--- config.mk ---
export PLATFORM = asap7
export DESIGN_NAME = i2c_sonar_responder
export DESIGN_NICKNAME = d
export VERILOG_FILES = /design/src/rtl/i2c_sonar_responder.sv
export SDC_FILE = /design/constraint.sdc
export NUM_CORES = 1
export LEC_CHECK = 0
export ABC_AREA = 1
export BUFFER_PORTS_ARGS = -buffer_cell BUFx2_ASAP7_75t_R
export CORE_MARGIN = 1.2
export CORE_UTILIZATION = 33
export CORNER = TC
export CTS_CLUSTER_SIZE = 12
export DETAILED_ROUTE_END_ITERATION = 7
export GPL_TIMING_DRIVEN = 0
export PLACE_DENSITY = 0.64
export REMOVE_ABC_BUFFERS = 1
export SLEW_MARGIN = 20
export SYNTH_ARGS = -nofsm -noshare
export SYNTH_HDL_FRONTEND = slang
export SYNTH_SLANG_ARGS = --single-unit
--- constraint.sdc ---
# times in ps, capacitances in fF
create_clock -name clk -period 280 [get_ports clk]
set_input_delay 0 -clock clk [delete_from_list [all_inputs] [get_ports clk]]
set_output_delay 0 -clock clk [all_outputs]
set_load 3 [all_outputs]
--- src/rtl/i2c_sonar_responder.sv ---
// I2C target emulating an SRF-style ultrasonic ranger.
// SCL/SDA are oversampled by clk. START/STOP are decoded from the
// synchronized lines and take priority over bit events. sda_oe only
// changes on a detected SCL fall, so SDA never moves while SCL is high.
module i2c_sonar_responder #(
  parameter logic [6:0] DEV_ADDR     = 7'h70,
  parameter int         RANGE_CYCLES = 20,
  parameter logic [7:0] FW_REV       = 8'h06
)(
  input  logic        clk,
  input  logic        reset,
  input  logic        scl_in,
  input  logic        sda_in,
  output logic        sda_oe,
  input  logic [15:0] range_value,
  output logic        busy,
  output logic        cmd_strobe,
  output logic [7:0]  reg_ptr
);

  localparam int CW = (RANGE_CYCLES < 2) ? 1 : $clog2(RANGE_CYCLES + 1);

  typedef enum logic [2:0] {
    S_IDLE, S_ADDR, S_ADDR_ACK, S_WR_BYTE, S_WR_ACK, S_RD_BYTE, S_RD_ACK, S_IGNORE
  } state_t;

  state_t        r_state, w_state_n;
  logic          r_scl_s1, r_scl_s2, r_scl_h;
  logic          r_sda_s1, r_sda_s2, r_sda_h;
  logic [3:0]    r_bitcnt, w_bitcnt_n;
  logic [7:0]    r_sh, w_sh_n;
  logic          r_oe, w_oe_n;
  logic          r_first, w_first_n;
  logic          r_rw, w_rw_n;
  logic [7:0]    r_ptr, w_ptr_n;
  logic          w_cmd_go;
  logic          r_strobe, r_busy;
  logic [CW-1:0] r_cnt;
  logic [15:0]   r_range;
  logic [7:0]    w_rd_data;
  logic          w_scl_rise, w_scl_fall, w_start, w_stop, w_is_cmd;

  // Two-flop synchronizers plus one history flop per line; idle bus is high.
  always_ff @(posedge clk or posedge reset) begin
    if (reset) begin
      r_scl_s1 <= 1'b1; r_scl_s2 <= 1'b1; r_scl_h <= 1'b1;
      r_sda_s1 <= 1'b1; r_sda_s2 <= 1'b1; r_sda_h <= 1'b1;
    end else begin
      r_scl_s1 <= scl_in;   r_scl_s2 <= r_scl_s1; r_scl_h <= r_scl_s2;
      r_sda_s1 <= sda_in;   r_sda_s2 <= r_sda_s1; r_sda_h <= r_sda_s2;
    end
  end

  assign w_scl_rise = r_scl_s2 & ~r_scl_h;
  assign w_scl_fall = ~r_scl_s2 & r_scl_h;
  assign w_start    = r_scl_s2 & r_scl_h & r_sda_h & ~r_sda_s2;
  assign w_stop     = r_scl_s2 & r_scl_h & ~r_sda_h & r_sda_s2;
  assign w_is_cmd   = (r_sh == 8'h50) || (r_sh == 8'h51) || (r_sh == 8'h52);

  // Read map addressed by the current pointer.
  always_comb begin
    w_rd_data = 8'h00;
    case (r_ptr)
      8'h00:   w_rd_data = FW_REV;
      8'h01:   w_rd_data = 8'h80;
      8'h02:   w_rd_data = r_range[15:8];
      8'h03:   w_rd_data = r_range[7:0];
      default: w_rd_data = 8'h00;
    endcase
  end

  // Next-state and datapath update for the bus protocol FSM.
  always_comb begin
    w_state_n  = r_state;
    w_bitcnt_n = r_bitcnt;
    w_sh_n     = r_sh;
    w_oe_n     = r_oe;
    w_first_n  = r_first;
    w_rw_n     = r_rw;
    w_ptr_n    = r_ptr;
    w_cmd_go   = 1'b0;
    if (w_stop) begin
      w_state_n = S_IDLE;
      w_oe_n    = 1'b0;
    end else if (w_start) begin
      w_state_n  = S_ADDR;
      w_oe_n     = 1'b0;
      w_bitcnt_n = 4'd0;
      w_first_n  = 1'b1;
    end else begin
      case (r_state)
        S_ADDR: begin
          if (w_scl_rise) begin
            w_sh_n     = {r_sh[6:0], r_sda_s2};
            w_bitcnt_n = r_bitcnt + 4'd1;
          end else if (w_scl_fall && r_bitcnt == 4'd8) begin
            w_bitcnt_n = 4'd0;
            if (r_sh[7:1] == DEV_ADDR && !r_busy) begin
              w_state_n = S_ADDR_ACK;
              w_oe_n    = 1'b1;
              w_rw_n    = r_sh[0];
            end else begin
              w_state_n = S_IGNORE;
            end
          end
        end
        S_ADDR_ACK: begin
          if (w_scl_fall) begin
            w_bitcnt_n = 4'd0;
            if (r_rw) begin
              // First read bit goes out on the fall that ends the ACK.
              w_state_n = S_RD_BYTE;
              w_sh_n    = {w_rd_data[6:0], 1'b0};
              w_oe_n    = ~w_rd_data[7];
            end else begin
              w_state_n = S_WR_BYTE;
              w_oe_n    = 1'b0;
            end
          end
        end
        S_WR_BYTE: begin
          if (w_scl_rise) begin
            w_sh_n     = {r_sh[6:0], r_sda_s2};
            w_bitcnt_n = r_bitcnt + 4'd1;
          end else if (w_scl_fall && r_bitcnt == 4'd8) begin
            w_state_n  = S_WR_ACK;
            w_oe_n     = 1'b1;
            w_bitcnt_n = 4'd0;
            if (r_first) begin
              w_ptr_n   = r_sh;
              w_first_n = 1'b0;
            end else begin
              w_cmd_go = (r_ptr == 8'h00) && w_is_cmd;
              w_ptr_n  = r_ptr + 8'd1;
            end
          end
        end
        S_WR_ACK: begin
          if (w_scl_fall) begin
            w_state_n = S_WR_BYTE;
            w_oe_n    = 1'b0;
          end
        end
        S_RD_BYTE: begin
          if (w_scl_rise) begin
            w_bitcnt_n = r_bitcnt + 4'd1;
          end else if (w_scl_fall) begin
            if (r_bitcnt == 4'd8) begin
              w_state_n  = S_RD_ACK;
              w_oe_n     = 1'b0;
              w_bitcnt_n = 4'd0;
            end else begin
              w_oe_n = ~r_sh[7];
              w_sh_n = {r_sh[6:0], 1'b0};
            end
          end
        end
        S_RD_ACK: begin
          // bitcnt==1 marks "master ACKed, reload on the next fall".
          if (w_scl_rise) begin
            w_ptr_n = r_ptr + 8'd1;
            if (r_sda_s2) w_state_n = S_IGNORE;
            else          w_bitcnt_n = 4'd1;
          end else if (w_scl_fall && r_bitcnt == 4'd1) begin
            w_state_n  = S_RD_BYTE;
            w_bitcnt_n = 4'd0;
            w_sh_n     = {w_rd_data[6:0], 1'b0};
            w_oe_n     = ~w_rd_data[7];
          end
        end
        default: w_oe_n = 1'b0;
      endcase
    end
  end

  // FSM state register.
  always_ff @(posedge clk or posedge reset) begin
    if (reset) r_state <= S_IDLE;
    else       r_state <= w_state_n;
  end

  // Protocol datapath registers.
  always_ff @(posedge clk or posedge reset) begin
    if (reset) begin
      r_bitcnt <= 4'd0;
      r_sh     <= 8'h00;
      r_oe     <= 1'b0;
      r_first  <= 1'b0;
      r_rw     <= 1'b0;
      r_ptr    <= 8'h00;
    end else begin
      r_bitcnt <= w_bitcnt_n;
      r_sh     <= w_sh_n;
      r_oe     <= w_oe_n;
      r_first  <= w_first_n;
      r_rw     <= w_rw_n;
      r_ptr    <= w_ptr_n;
    end
  end

  // Ranging timer: busy for exactly RANGE_CYCLES clocks, range captured as it ends.
  always_ff @(posedge clk or posedge reset) begin
    if (reset) begin
      r_strobe <= 1'b0;
      r_busy   <= 1'b0;
      r_cnt    <= '0;
      r_range  <= 16'h0000;
    end else begin
      r_strobe <= w_cmd_go;
      if (w_cmd_go) begin
        r_busy <= 1'b1;
        r_cnt  <= CW'(RANGE_CYCLES);
      end else if (r_busy) begin
        r_cnt <= r_cnt - CW'(1);
        if (r_cnt == CW'(1)) begin
          r_busy  <= 1'b0;
          r_range <= range_value;
        end
      end
    end
  end

  assign sda_oe     = r_oe;
  assign busy       = r_busy;
  assign cmd_strobe = r_strobe;
  assign reg_ptr    = r_ptr;

endmodule

**After elaboration in Yosys (flattened, before gate mapping)**

Cells that the tools add are included.

- Register bits after elaboration: 55
- Output and inout bits: 11
- Word-level logic and storage cells: 183

- $add $sub $neg: 3
- Eq/ne operators: 48
- Multiplexer cells: 74
- Bitwise operators: 17
- Reduce and logical (&&, ||, !) cells: 24

Operators with widths:

| cell | count |
|---|---|
| 8-bit two-way mux | 12 |
| 4-bit != test (second input constant) | 16 |
| 8-bit one-hot mux with 4 select lines | 2 |
| 3-bit two-way mux | 16 |
| 4-bit two-way mux | 10 |
| 1-bit two-way mux | 28 |
| 8-bit by 7-bit == test with 1-bit output (second input constant) | 3 |
| 11-bit AND reduction | 2 |
| 2-bit != test (second input constant) | 10 |
| 3-bit one-hot mux with 6 select lines | 1 |
| 8-bit by 2-bit == test with 1-bit output (second input constant) | 2 |
| 4-bit one-hot mux with 4 select lines | 1 |
| 8-bit one-hot mux with 2 select lines | 1 |
| 12-bit AND reduction | 1 |
| 6-bit AND reduction | 2 |
| 5-bit two-way mux | 2 |
| 5-bit != test (second input constant) | 2 |
| 1-bit inverter | 10 |
| 3-bit == test (second input constant) | 3 |
| 8-bit by 1-bit adder with 8-bit output (second input constant) | 1 |
| 8-bit by 1-bit == test with 1-bit output (second input constant) | 1 |
| 8-bit logical NOT | 1 |
| 8-bit AND reduction | 1 |
| 2-bit nonzero test | 4 |
| 22 further kinds | 34 |

**Longest topological paths before layout**

Gate-level depths: netlist of run 1.

- Word-level depth: 12
- Depth in mapped cells: 11
- Depth with buffers taken out: 10

**Worst setup path before layout of run 1**

Ideal clock, no wire load.

- Path kind: reg2reg
- From: reg r_state[2]
- To: reg r_sh[1]
- Data arrival time: 282.4 ps
- Data required time: 255.1 ps
- Setup slack: -27.3 ps
- Stages on the path, launching flop included: 11
- Path buffers: 1
- Cell sequence: DFFASRHQNx1 -> INVx4 -> NAND2x2 -> NOR2x1 -> OAI21x1 -> INVx2 -> NOR2x1 -> NAND2x2 -> OR2x2 -> BUFx6f -> OAI21x1

- Longest elaborated chain between the ends: 4

Ends and longest elaborated chain:

| element | line | text |
|---|---|---|
| from (decl) | 27 | `state_t r_state, w_state_n;` |
| from (signal assigned) | 179 | `else r_state <= w_state_n;` |
| 3-bit by 2-bit == test with 1-bit output or 3-bit by 1-bit == test with 1-bit output (tied branches) | 91 | `case (r_state)` |
| 2-bit OR reduction (no source line) | -- |  |
| 2-bit by 1-bit != test with 1-bit output (no source line) or 4-bit nonzero test (tied branches) | -- |  |
| 11-bit AND reduction (no source line) | -- |  |
| to (signal assigned) | 193 | `r_sh <= w_sh_n;` |
| to (decl) | 31 | `logic [7:0] r_sh, w_sh_n;` |

Several ways; a longest one is shown, not always the timed one.
A chain may end at the register's enable or synchronous reset.

**Worst setup path after layout of run 1**

- From: reg r_state[2]
- To: reg r_sh[0]

The elaborated chain is that of the path after synthesis.

==> results.tsv, run 1 <==
stage	metric	value	unit
floorplanning	fp.dieW	15.5	µm
min_path	min_path_type	in -> reg	
drt	routed-wl-m3	615	µm
placed_design	routabilityCongestion	0.543	
timing	setup-tns-final	-73.9	ps
floorplanning	die_h	15.5	µm
cells_and_area	layout-drive-gt1-share	0.399	
clock_tree	cts_buffers	5	
clock_tree	cts_root_buffer	BUFx4	
critical_path	critical_path_arrival	329	ps
clock_tree	cts_tree	built	
clock_tree	htreeDepth	2	
floorplanning	pin_count	31	
global_routing	grt_pass1_wl	1.95	mm
yosys	ys_seq_area_frac	0.367	
placed_design	port_buffers	30	
global_routing	grt_max_degree	23	
drt	drc	0	
timing	skew	6.08	ps
status	status	finished, violations left	
floorplanning	rows	48	
drt	wire_per_inst	1.56	µm
timing	hold_viol	0	
timing	hold_ws	1.07	ps
status	violations	setup timing	
yosys	ys.warnings.count	1	
drt	wl	1.20	mm
drt	vias	4496	
timing	slew_headroom	0.763	
clock_tree	clkSlewWorstSetupHoldPaths	34	ps
cells_and_area	fin_nets	693	
yosys	synth_seq_cells	55	
critical_path	crit_required	322	ps
drt	drtIter0Drc	46	
clock_tree	cts_sinks	55	
timing	fmax	3480	MHz
drt	m4_length	95	µm
placed_design	dp_slack	-135	ps
cells_and_area	diodes	0	
yosys	synth_area	56.9	µm²
drt	drtAntennaViolNets	0	
cells_and_area	area_growth	40.8	%
floorplanning	die_area	241	µm²
flow_run	maxCapViolations	0	
critical_path	worstSetupStartpointType	register	
yosys	syn_inst	439	
timing	finalSetupViolCount	19	
global_routing	grt-ovfl-total	0	
yosys	yosys.area.top_type	DFFASRHQNx1	
drt	viasPerCell	5.84	
yosys	ys_top_cells_by_area	DFFASRHQNx1 (37%), NAND2x1 (12%), OAI21x1 (11%)	
power	powerDensity	17300	nW/µm²
floorplanning	core_area	169	µm²
yosys	synth_commonest_cells	NAND2x1 (75), INVx1 (66), DFFASRHQNx1 (55), OAI21x1 (52), NOR2x1 (47)	
timing	rsz0062_at_grt	yes	
timing	fin_crit	288	ps
global_routing	grtUsageTotal	0.0609	
placed_design	place_hpwl	814	µm
drt	firstDrtPassIters	3	
yosys	async_flop_share	1.00	
critical_path	crit_path_max_incr_delay	76	ps
yosys	synth_top_cell_area_share	0.367	
floorplanning	start_util	0.336	
clock_tree	clock_path_buffers	2	
power	ir_worst_vdd	4730	µV
timing	min_period_over_period	1.03	
critical_path	crit_chain	BUFx3 -> OAI21x1 -> NAND2x2 -> NAND2x2 -> NOR3x2 -> INVx4 -> OR2x6 -> OAI21x1	
yosys	syn_area_per_cell	0.130	µm²
timing	fin_ws	-7.61	ps
critical_path	path_class	reg -> reg	
critical_path	cp_max_fo	8	
global_routing	grt_pass1_vias	4184	
critical_path	crit_path_end_kind	register	
timing	tightest_slew	75.7	ps
power	p_total	1380	µW
timing	drv_slew	0	
yosys	yosysMostFrequentCell	NAND2x1	
yosys	synth_top_flop_cell	DFFASRHQNx1	
power	power.leakage	0.0668	µW
yosys	ys_types	33	
critical_path	slowest_stage	DFFASRHQNx1	
clock_tree	clk_latency	62	ps
drt	wl_m2	462	µm
==> routing by layer <==
metal | up-vias | GRT usage | part of all wire
M1 | 1811 | - | -
M2 | 2465 | 0.143 | 0.39
M3 | 200 | 0.126 | 0.51
M4 | 20 | 0.0105 | 0.079
M5 | 0 | 0.0148 | 0.020
M6 | 0 | 0 | 0
M7 | - | 0 | 0
==> final timing paths <==
path,slack (ps),to,depth (start not counted),from
max in group asynchronous,155,r_state[0]$_DFFE_PP0P_,10,reset
min in group asynchronous,17,r_bitcnt[2]$_DFFE_PP0P_,7,reset
hold reg to reg,47,r_scl_s2$_DFF_PP1_,1,r_scl_s1$_DFF_PP1_
setup reg to reg,-8,r_sh[0]$_DFFE_PP0P_,8,r_state[2]$_DFFE_PP0P_
setup / recovery,-8,r_sh[0]$_DFFE_PP0P_,8,r_state[2]$_DFFE_PP0P_
hold / removal,1,r_range[2]$_DFFE_PP0P_,6,range_value[2]
==> power breakdown <==
part           switching (µW)  internal, µW  leakage [µW]
Sequential               37.6           251       0.00952
Clock                    79.7          40.5      0.000884
Combinational             563           410        0.0564
Total                     680           702        0.0668
==> final cells by class <==
type / instances / area (µm²)
clock buffer: 6 / 0.583
clock inverter: 2 / 0.394
fill: 849 / 89.3
inverter: 75 / 3.67
multi-input combinational: 298 / 33.7
sequential: 55 / 20.8
tap: 96 / 2.80
tie: 55 / 2.41
timing repair buffer: 182 / 15.6
timing repair inverter: 1 / 0.0583
==> sequential cells by signal, indices dropped and copies added, names as in the netlist <==
| name | count |
|---|---|
| busy | 1 |
| cmd_strobe | 1 |
| r_bitcnt | 4 |
| r_cnt | 5 |
| r_first | 1 |
| r_range | 16 |
| r_rw | 1 |
| r_scl_h | 1 |
| r_scl_s1 | 1 |
| r_scl_s2 | 1 |
| r_sda_h | 1 |
| r_sda_s1 | 1 |
| r_sda_s2 | 1 |
| r_sh | 8 |
| r_state | 3 |
| reg_ptr | 8 |
| sda_oe | 1 |
==> critical path: cells and delay by family, from the launching register on <==
family          cells  cell delay (ps)
simple gates        4              103
compound gates      2               38
flops               1               76
buf+inv             2               45
==> cells by family (layout without fill, tap and decap cells) <==
group / count (synthesis) / in the layout / synth area share
DFF: 55 / 55 / 0.367
xor gates and xnor gates: 2 / 2 / 0.00564
buffers and inverters: 88 / 266 / 0.0859
AOI/OAI and AO/OA: 115 / 116 / 0.232
other: 1 / 55 / 0.000769
and+or+nand+nor: 178 / 180 / 0.309
==> layout by cell type, fill, tap and decap left out, types with 11 or more instances in the layout <==
cell / synthesis / final
BUFx3: 3 / 68
AOI21x1: 29 / 29
DFFASRHQNx1: 55 / 55
NAND2x2: 5 / 22
BUFx2: 6 / 100
NOR2x1: 47 / 40
TIEHIx1: 1 / 55
NAND3x1: 13 / 11
BUFx6f: 4 / 12
NAND2x1: 75 / 58
OAI21x1: 52 / 52
AO21x1: 14 / 13
INVx1: 66 / 61
==> repair_timing <==
item / in CTS / in global routing
gates resized for setup: 25 / 19
hold buffers: 61 / 8
gates cloned: 3 / 2
pin swaps: 20 / 28
setup buffers: 50 / 29
endpoints found under the setup margin: 47 / 35
endpoints found under the hold margin: 52 / 8
==> metrics by stage <==
step	cells	util	instance area, µm²
3_3_place_gp	606	0.372	62.9
2_1_floorplan	480	-	57.9
3_5_place_dp	609	0.376	63.7
4_1_cts	731	0.446	75.5
5_1_grt	770	0.473	80.1
6_report	770	0.473	80.1
Note: power is estimated with default switching activity, not from simulation.
==> inputs of run 2 (changes only) <==
PLACE_DENSITY = 0.62   (was 0.64)
clock period = 325 ps   (was 280 ps; I/O delays follow)
==> results.tsv, run 2 (same netlist as run 1, synthesis figures left out) <==
stage	metric	value	unit	change
floorplanning	rows	48		unchanged
clock_tree	htreeDepth	2		unchanged
placed_design	place_hpwl	806	µm	-1.1%
min_path	min_path_type	in -> reg		
drt	drtIter0Drc	65		+41%
global_routing	grtUsageTotal	0.0563		-0.00457
floorplanning	start_util	0.336		unchanged
cells_and_area	final_cell_mix	BUFx2 (91), NAND2x1 (74), INVx1 (64)		
clock_tree	cts_root_buffer	BUFx4		
cells_and_area	finalNonFillerCells	691		-10%
power	ir_worst_vdd	4600	µV	-2.6%
placed_design	placed_area	63.6	µm²	-0.14%
placed_design	dp_slack	-88.8	ps	+46.6 ps
critical_path	crit_path_end_kind	register		
drt	wl	1.05	mm	-12%
clock_tree	clock_path_buffers	2		unchanged
power	power.leakage	0.0534	µW	-20%
cells_and_area	largest-register	r_range		
critical_path	startpoint	r_state[2]$_DFFE_PP0P_		
timing	skew	4.89	ps	-1.20 ps
min_path	hold_path.startpoint	range_value[5]		
cells_and_area	seqCellArea	20.8	µm²	unchanged
cells_and_area	diodes	0		unchanged
global_routing	grt_pass1_wl	1.83	mm	-6.4%
cells_and_area	largest_register_ffs	16		unchanged
timing	finalSetupViolCount	0		-19
critical_path	cp_max_fo	16		+8
timing	fin_ws	9.28	ps	+16.9 ps
cells_and_area	utilization	0.421		-0.0523
critical_path	r2r_slack	9	ps	+17 ps
critical_path	r2r-start	r_state[2]$_DFFE_PP0P_		
clock_tree	clk_latency	61	ps	about the same
drt	firstDrtPassIters	3		unchanged
drt	viasPerCell	5.87		+0.50%
floorplanning	die_h	15.5	µm	unchanged
placed_design	routabilityCongestion	0.549		+1.1%
global_routing	grt_max_degree	24		+4.3%
cells_and_area	final_common_cell	BUFx2		
timing	rsz0062_at_grt	yes		
clock_tree	cts_sinks	55		unchanged
timing	slew_headroom	0.653		-0.110
floorplanning	die_area	241	µm²	unchanged
cells_and_area	layout-drive-gt1-share	0.276		-0.123
floorplanning	core_area	169	µm²	unchanged
flow_run	maxCapViolations	0		unchanged
clock_tree	cts_buffers	5		unchanged
drt	wire_per_inst	1.53	µm	-2.0%
timing	min_period_over_period	0.971		-0.0557
clock_tree	cts_tree	built		
cells_and_area	fin_area	71.2	µm²	-11%
placed_design	port_buffers	30		unchanged
placed_design	placedCellCount	608		-0.16%
critical_path	crit_required	368	ps	+46 ps
floorplanning	fp.dieW	15.5	µm	unchanged
status	status	finished clean		
critical_path	worstSetupStartpointType	register		
drt	drtAntennaViolNets	0		unchanged
global_routing	grt_pass1_vias	3949		-5.6%
critical_path	path_class	reg -> reg		
clock_tree	clkSlewWorstSetupHoldPaths	33	ps	about the same
timing	drv_slew	0		unchanged
drt	vias	4055		-9.8%
timing	fin_crit	316	ps	+28.1 ps
timing	fmax	3170	MHz	-8.9%
floorplanning	pin_count	31		unchanged
cells_and_area	fin_nets	615		-11%
cells_and_area	multiInputGateArea	31.9	µm²	-5.2%
cells_and_area	area_growth	25.3	%	
cells_and_area	nFillCells	859		+1.2%
global_routing	grt-ovfl-total	0		unchanged
timing	hold_viol	0		unchanged
drt	drc	0		unchanged
power	powerDensity	14200	nW/µm²	-18%
critical_path	critical_path_arrival	358	ps	+29 ps
timing	tightest_slew	111	ps	+35.2 ps
-- run 2: what timing repair did --
item | CTS | global route
setup buffers | 10 | 4
setup endpoints to repair | 46 | 28
gates cloned | 1 | 0
endpoints found under the hold margin | 50 | 1
gates resized for setup | 5 | 5
hold buffers | 60 | 1
pin swaps | 3 | 0
-- run 2: routing by layer --
metal | up-vias | track usage | wire length [µm]
M1 | 1652 | - | -
M5 | 0 | 0.0148 | 25
M6 | 0 | 0 | 0
M2 | 2261 | 0.134 | 439
M3 | 125 | 0.113 | 524
M7 | - | 0 | 0
M4 | 17 | 0.0115 | 63
-- run 2: final timing paths --
| kind | endpoint | cells after the start |
|---|---|---|
| max in group asynchronous | r_sda_s2$_DFF_PP1_ | 6 |
| min in group asynchronous | r_range[5]$_DFFE_PP0P_ | 6 |
| max | r_range[8]$_DFFE_PP0P_ | 9 |
| max reg2reg | r_range[8]$_DFFE_PP0P_ | 9 |
| min reg2reg | r_sda_s2$_DFF_PP1_ | 1 |
| min | r_range[5]$_DFFE_PP0P_ | 6 |
-- run 2: stage by stage --
step	setup TNS [ps]	hold WS (ps)	power, µW
after floorplan	-1115	-10.4	784
after global placement	-2550	5.60	861
after detailed placement	-2655	5.57	867
after CTS	0	0.810	1010
after global routing	-5.98	0.887	1060
final	0	3.17	1010
-- run 2: layout make-up --
cell class	instances	area share
Multi-Input combinational cell	296	0.448
Sequential cell	55	0.293
Timing Repair Buffer	107	0.122
Inverter	75	0.0510
Tap cell	96	0.0393
Tie cell	55	0.0338
Clock buffer	5	0.00716
Clock inverter	2	0.00594
-- run 2: worst max-delay path, stage by stage (launching register included) --
cell and delay (ps):
DFFASRHQNx1 78, BUFx3 32, NAND2x1 20, NOR2x1 26, NAND2x2 32, NOR2x1 23
AOI21x1 18, BUFx6f 30, NAND2x1 15, NAND2x1 12
-- run 2: power breakdown --
| group | internal (µW) | switching [µW] | leakage (µW) | total (µW) |
|---|---|---|---|---|
| Clock | 32.5 | 68.5 | 0.000850 | 101 |
| Combinational | 232 | 419 | 0.0430 | 651 |
| Sequential | 217 | 42.8 | 0.00952 | 259 |
| Total | 481 | 530 | 0.0534 | 1010 |
==> inputs of run 3 (changes only) <==
CELL_PAD_IN_SITES_DETAIL_PLACEMENT = 0   (was unset)
CELL_PAD_IN_SITES_GLOBAL_PLACEMENT = 2   (was unset)
PLACE_DENSITY = 0.8   (was 0.62)
RECOVER_POWER = 100   (was unset)
SKIP_LAST_GASP = 1   (was unset)
==> results.tsv, run 3 (same netlist as run 1, synthesis figures left out) <==
stage	metric	value	unit	change
critical_path	worstSetupStartpointType	register		
power	power.leakage	0.0528	µW	-1.1%
drt	viasPerCell	5.94		+1.2%
clock_tree	cts_tree	built		
power	p_switching	538	µW	+1.5%
cells_and_area	fin_nets	622		+1.1%
cells_and_area	multiInputGateArea	31.9	µm²	unchanged
placed_design	place_hpwl	840	µm	+4.2%
floorplanning	die_h	15.5	µm	unchanged
floorplanning	die_area	241	µm²	unchanged
global_routing	grt_max_degree	23		-4.2%
global_routing	grt-ovfl-total	0		unchanged
drt	drtAntennaViolNets	0		unchanged
cells_and_area	seqCellArea	20.8	µm²	unchanged
clock_tree	clock_path_buffers	2		unchanged
global_routing	grt_pass1_wl	1.86	mm	+1.7%
clock_tree	cts_buffers	5		unchanged
timing	fmax	3170	MHz	about the same
timing	setup-tns-final	0	ps	unchanged
flow_run	maxCapViolations	0		unchanged
power	p_total	1020	µW	+1.0%
cells_and_area	final_common_cell	BUFx2		
floorplanning	rows	48		unchanged
power	p_int	484	µW	+0.48%
critical_path	r2r_end	r_range[8]$_DFFE_PP0P_		
clock_tree	clkSlewWorstSetupHoldPaths	33	ps	about the same
clock_tree	cts_sinks	55		unchanged
cells_and_area	largest_register_ffs	16		unchanged
timing	min_period_over_period	0.970		about the same
timing	hold_viol	0		unchanged
critical_path	path_class	reg -> reg		
min_path	min_path_type	in -> reg		
critical_path	r2r_cells	9		unchanged
cells_and_area	diodes	0		unchanged
drt	wl	1.12	mm	+6.0%
timing	tightest_slew	112	ps	+1.02 ps
min_path	min_path_cells	6		unchanged
critical_path	r2r_slack	10	ps	about the same
status	status	finished clean		
critical_path	critical_path_arrival	359	ps	about the same
clock_tree	cts_root_buffer	BUFx4		
drt	vias	4144		+2.2%
timing	rsz0062_at_grt	yes		
timing	fin_ws	9.59	ps	+0.311 ps
critical_path	r2r-start	r_state[2]$_DFFE_PP0P_		
drt	drc	0		unchanged
floorplanning	start_util	0.336		unchanged
power	ir_worst_vdd	4030	µV	-13%
global_routing	grtUsageTotal	0.0589		+0.00265
timing	finalSetupViolCount	0		unchanged
placed_design	routabilityCongestion	0.546		-0.60%
drt	firstDrtPassIters	4		+1
cells_and_area	layout-drive-gt1-share	0.279		+0.00344
critical_path	crit_path_end_kind	register		
power	power_frac_comb	0.647		+0.003
min_path	holdPathEnd	r_range[3]$_DFFE_PP0P_		
placed_design	dp_slack	-92.7	ps	-3.92 ps
floorplanning	core_area	169	µm²	unchanged
power	switching_share	0.527		+0.00254
clock_tree	htreeDepth	2		unchanged
min_path	hold_path.startpoint	range_value[3]		
clock_tree	clk_latency	63	ps	+2 ps
cells_and_area	final_cell_mix	BUFx2 (99), NAND2x1 (74), INVx1 (67)		
cells_and_area	area_growth	25.1	%	
global_routing	grt_pass1_vias	3909		-1.0%
timing	drv_slew	0		unchanged
floorplanning	fp.dieW	15.5	µm	unchanged
cells_and_area	largest-register	r_range		
power	seqPwrFrac	0.250		-0.006
floorplanning	pin_count	31		unchanged
timing	fin_crit	315	ps	-0.311 ps
cells_and_area	utilization	0.420		-0.000431
drt	wire_per_inst	1.60	µm	+4.9%
power	powerDensity	14400	nW/µm²	+1.1%
placed_design	placed_area	63.5	µm²	-0.18%
drt	drtIter0Drc	99		+52%
critical_path	crit_required	368	ps	about the same
timing	slew_headroom	0.650		-0.00319
critical_path	cp_max_fo	16		unchanged
timing	skew	5.70	ps	+0.812 ps
power	clkPwrFrac	0.102		+0.002
cells_and_area	nFillCells	911		+6.1%
placed_design	port_buffers	30		unchanged
cells_and_area	fin_area	71.2	µm²	-0.10%
==> run 3: repair_timing <==
action | CTS | global route
gates resized for setup | 5 | 4
endpoints found under the hold margin | 51 | 5
endpoints found under the setup margin | 46 | 28
hold buffers | 62 | 5
cloned | 1 | 0
pin swaps | 3 | 1
setup buffers | 11 | 4
==> run 3: stage by stage <==
step,hold WS (ps),std cells
after floorplan,-10.4,480
after global placement,5.53,606
after detailed placement,5.52,608
after CTS,0.118,689
after global routing,0.106,698
final,2.28,698
==> run 3: worst max-delay path, cell delays in order, from the launching register on <==
cell and delay (ps):
DFFASRHQNx1 79, BUFx3 32, NAND2x1 18, NOR2x1 25, NAND2x2 30, NOR2x1 24
AOI21x1 18, BUFx6f 31, NAND2x1 16, NAND2x1 13
==> run 3: worst max-delay path by stage <==
| stage | startpoint | to | slack [ps] | depth (start not counted) |
|---|---|---|---|---|
| after CTS | r_state[2]$_DFFE_PP0P_ | r_sh[3]$_DFFE_PP0P_ | 1 | 9 |
| final | r_state[2]$_DFFE_PP0P_ | r_range[8]$_DFFE_PP0P_ | 10 | 9 |
| after global placement | r_state[1]$_DFFE_PP0P_ | r_state[2]$_DFFE_PP0P_ | -90 | 7 |
| after floorplan | r_state[1]$_DFFE_PP0P_ | r_state[2]$_DFFE_PP0P_ | -47 | 7 |
| after detailed placement | r_state[1]$_DFFE_PP0P_ | r_state[2]$_DFFE_PP0P_ | -93 | 7 |
| after global routing | r_state[2]$_DFFE_PP0P_ | r_range[8]$_DFFE_PP0P_ | -0.7 | 9 |
==> run 3: metal layers <==
metal,GRT usage,wire (µm),up-vias
M4,0.0150,60,18
M5,0.0148,24,0
M1,-,-,1667
M7,0,0,-
M2,0.140,479,2320
M6,0,0,0
M3,0.117,553,139
==> run 3: area by class of cell <==
cell class	instances	area share
Multi-Input combinational cell	296	0.449
Sequential cell	55	0.293
Timing Repair Buffer	114	0.122
Inverter	75	0.0504
Tap cell	96	0.0393
Tie cell	55	0.0338
Clock buffer	5	0.00717
Clock inverter	2	0.00594
==> run 3: power groups by stage <==
stage / Combinational (µW) / Sequential, µW / Clock, µW
2_1_floorplan: 513 / 271 / 0
3_3_place_gp: 588 / 279 / 0
3_5_place_dp: 593 / 278 / 0
4_1_cts: 653 / 257 / 108
5_1_grt: 697 / 259 / 114
6_report: 661 / 256 / 104
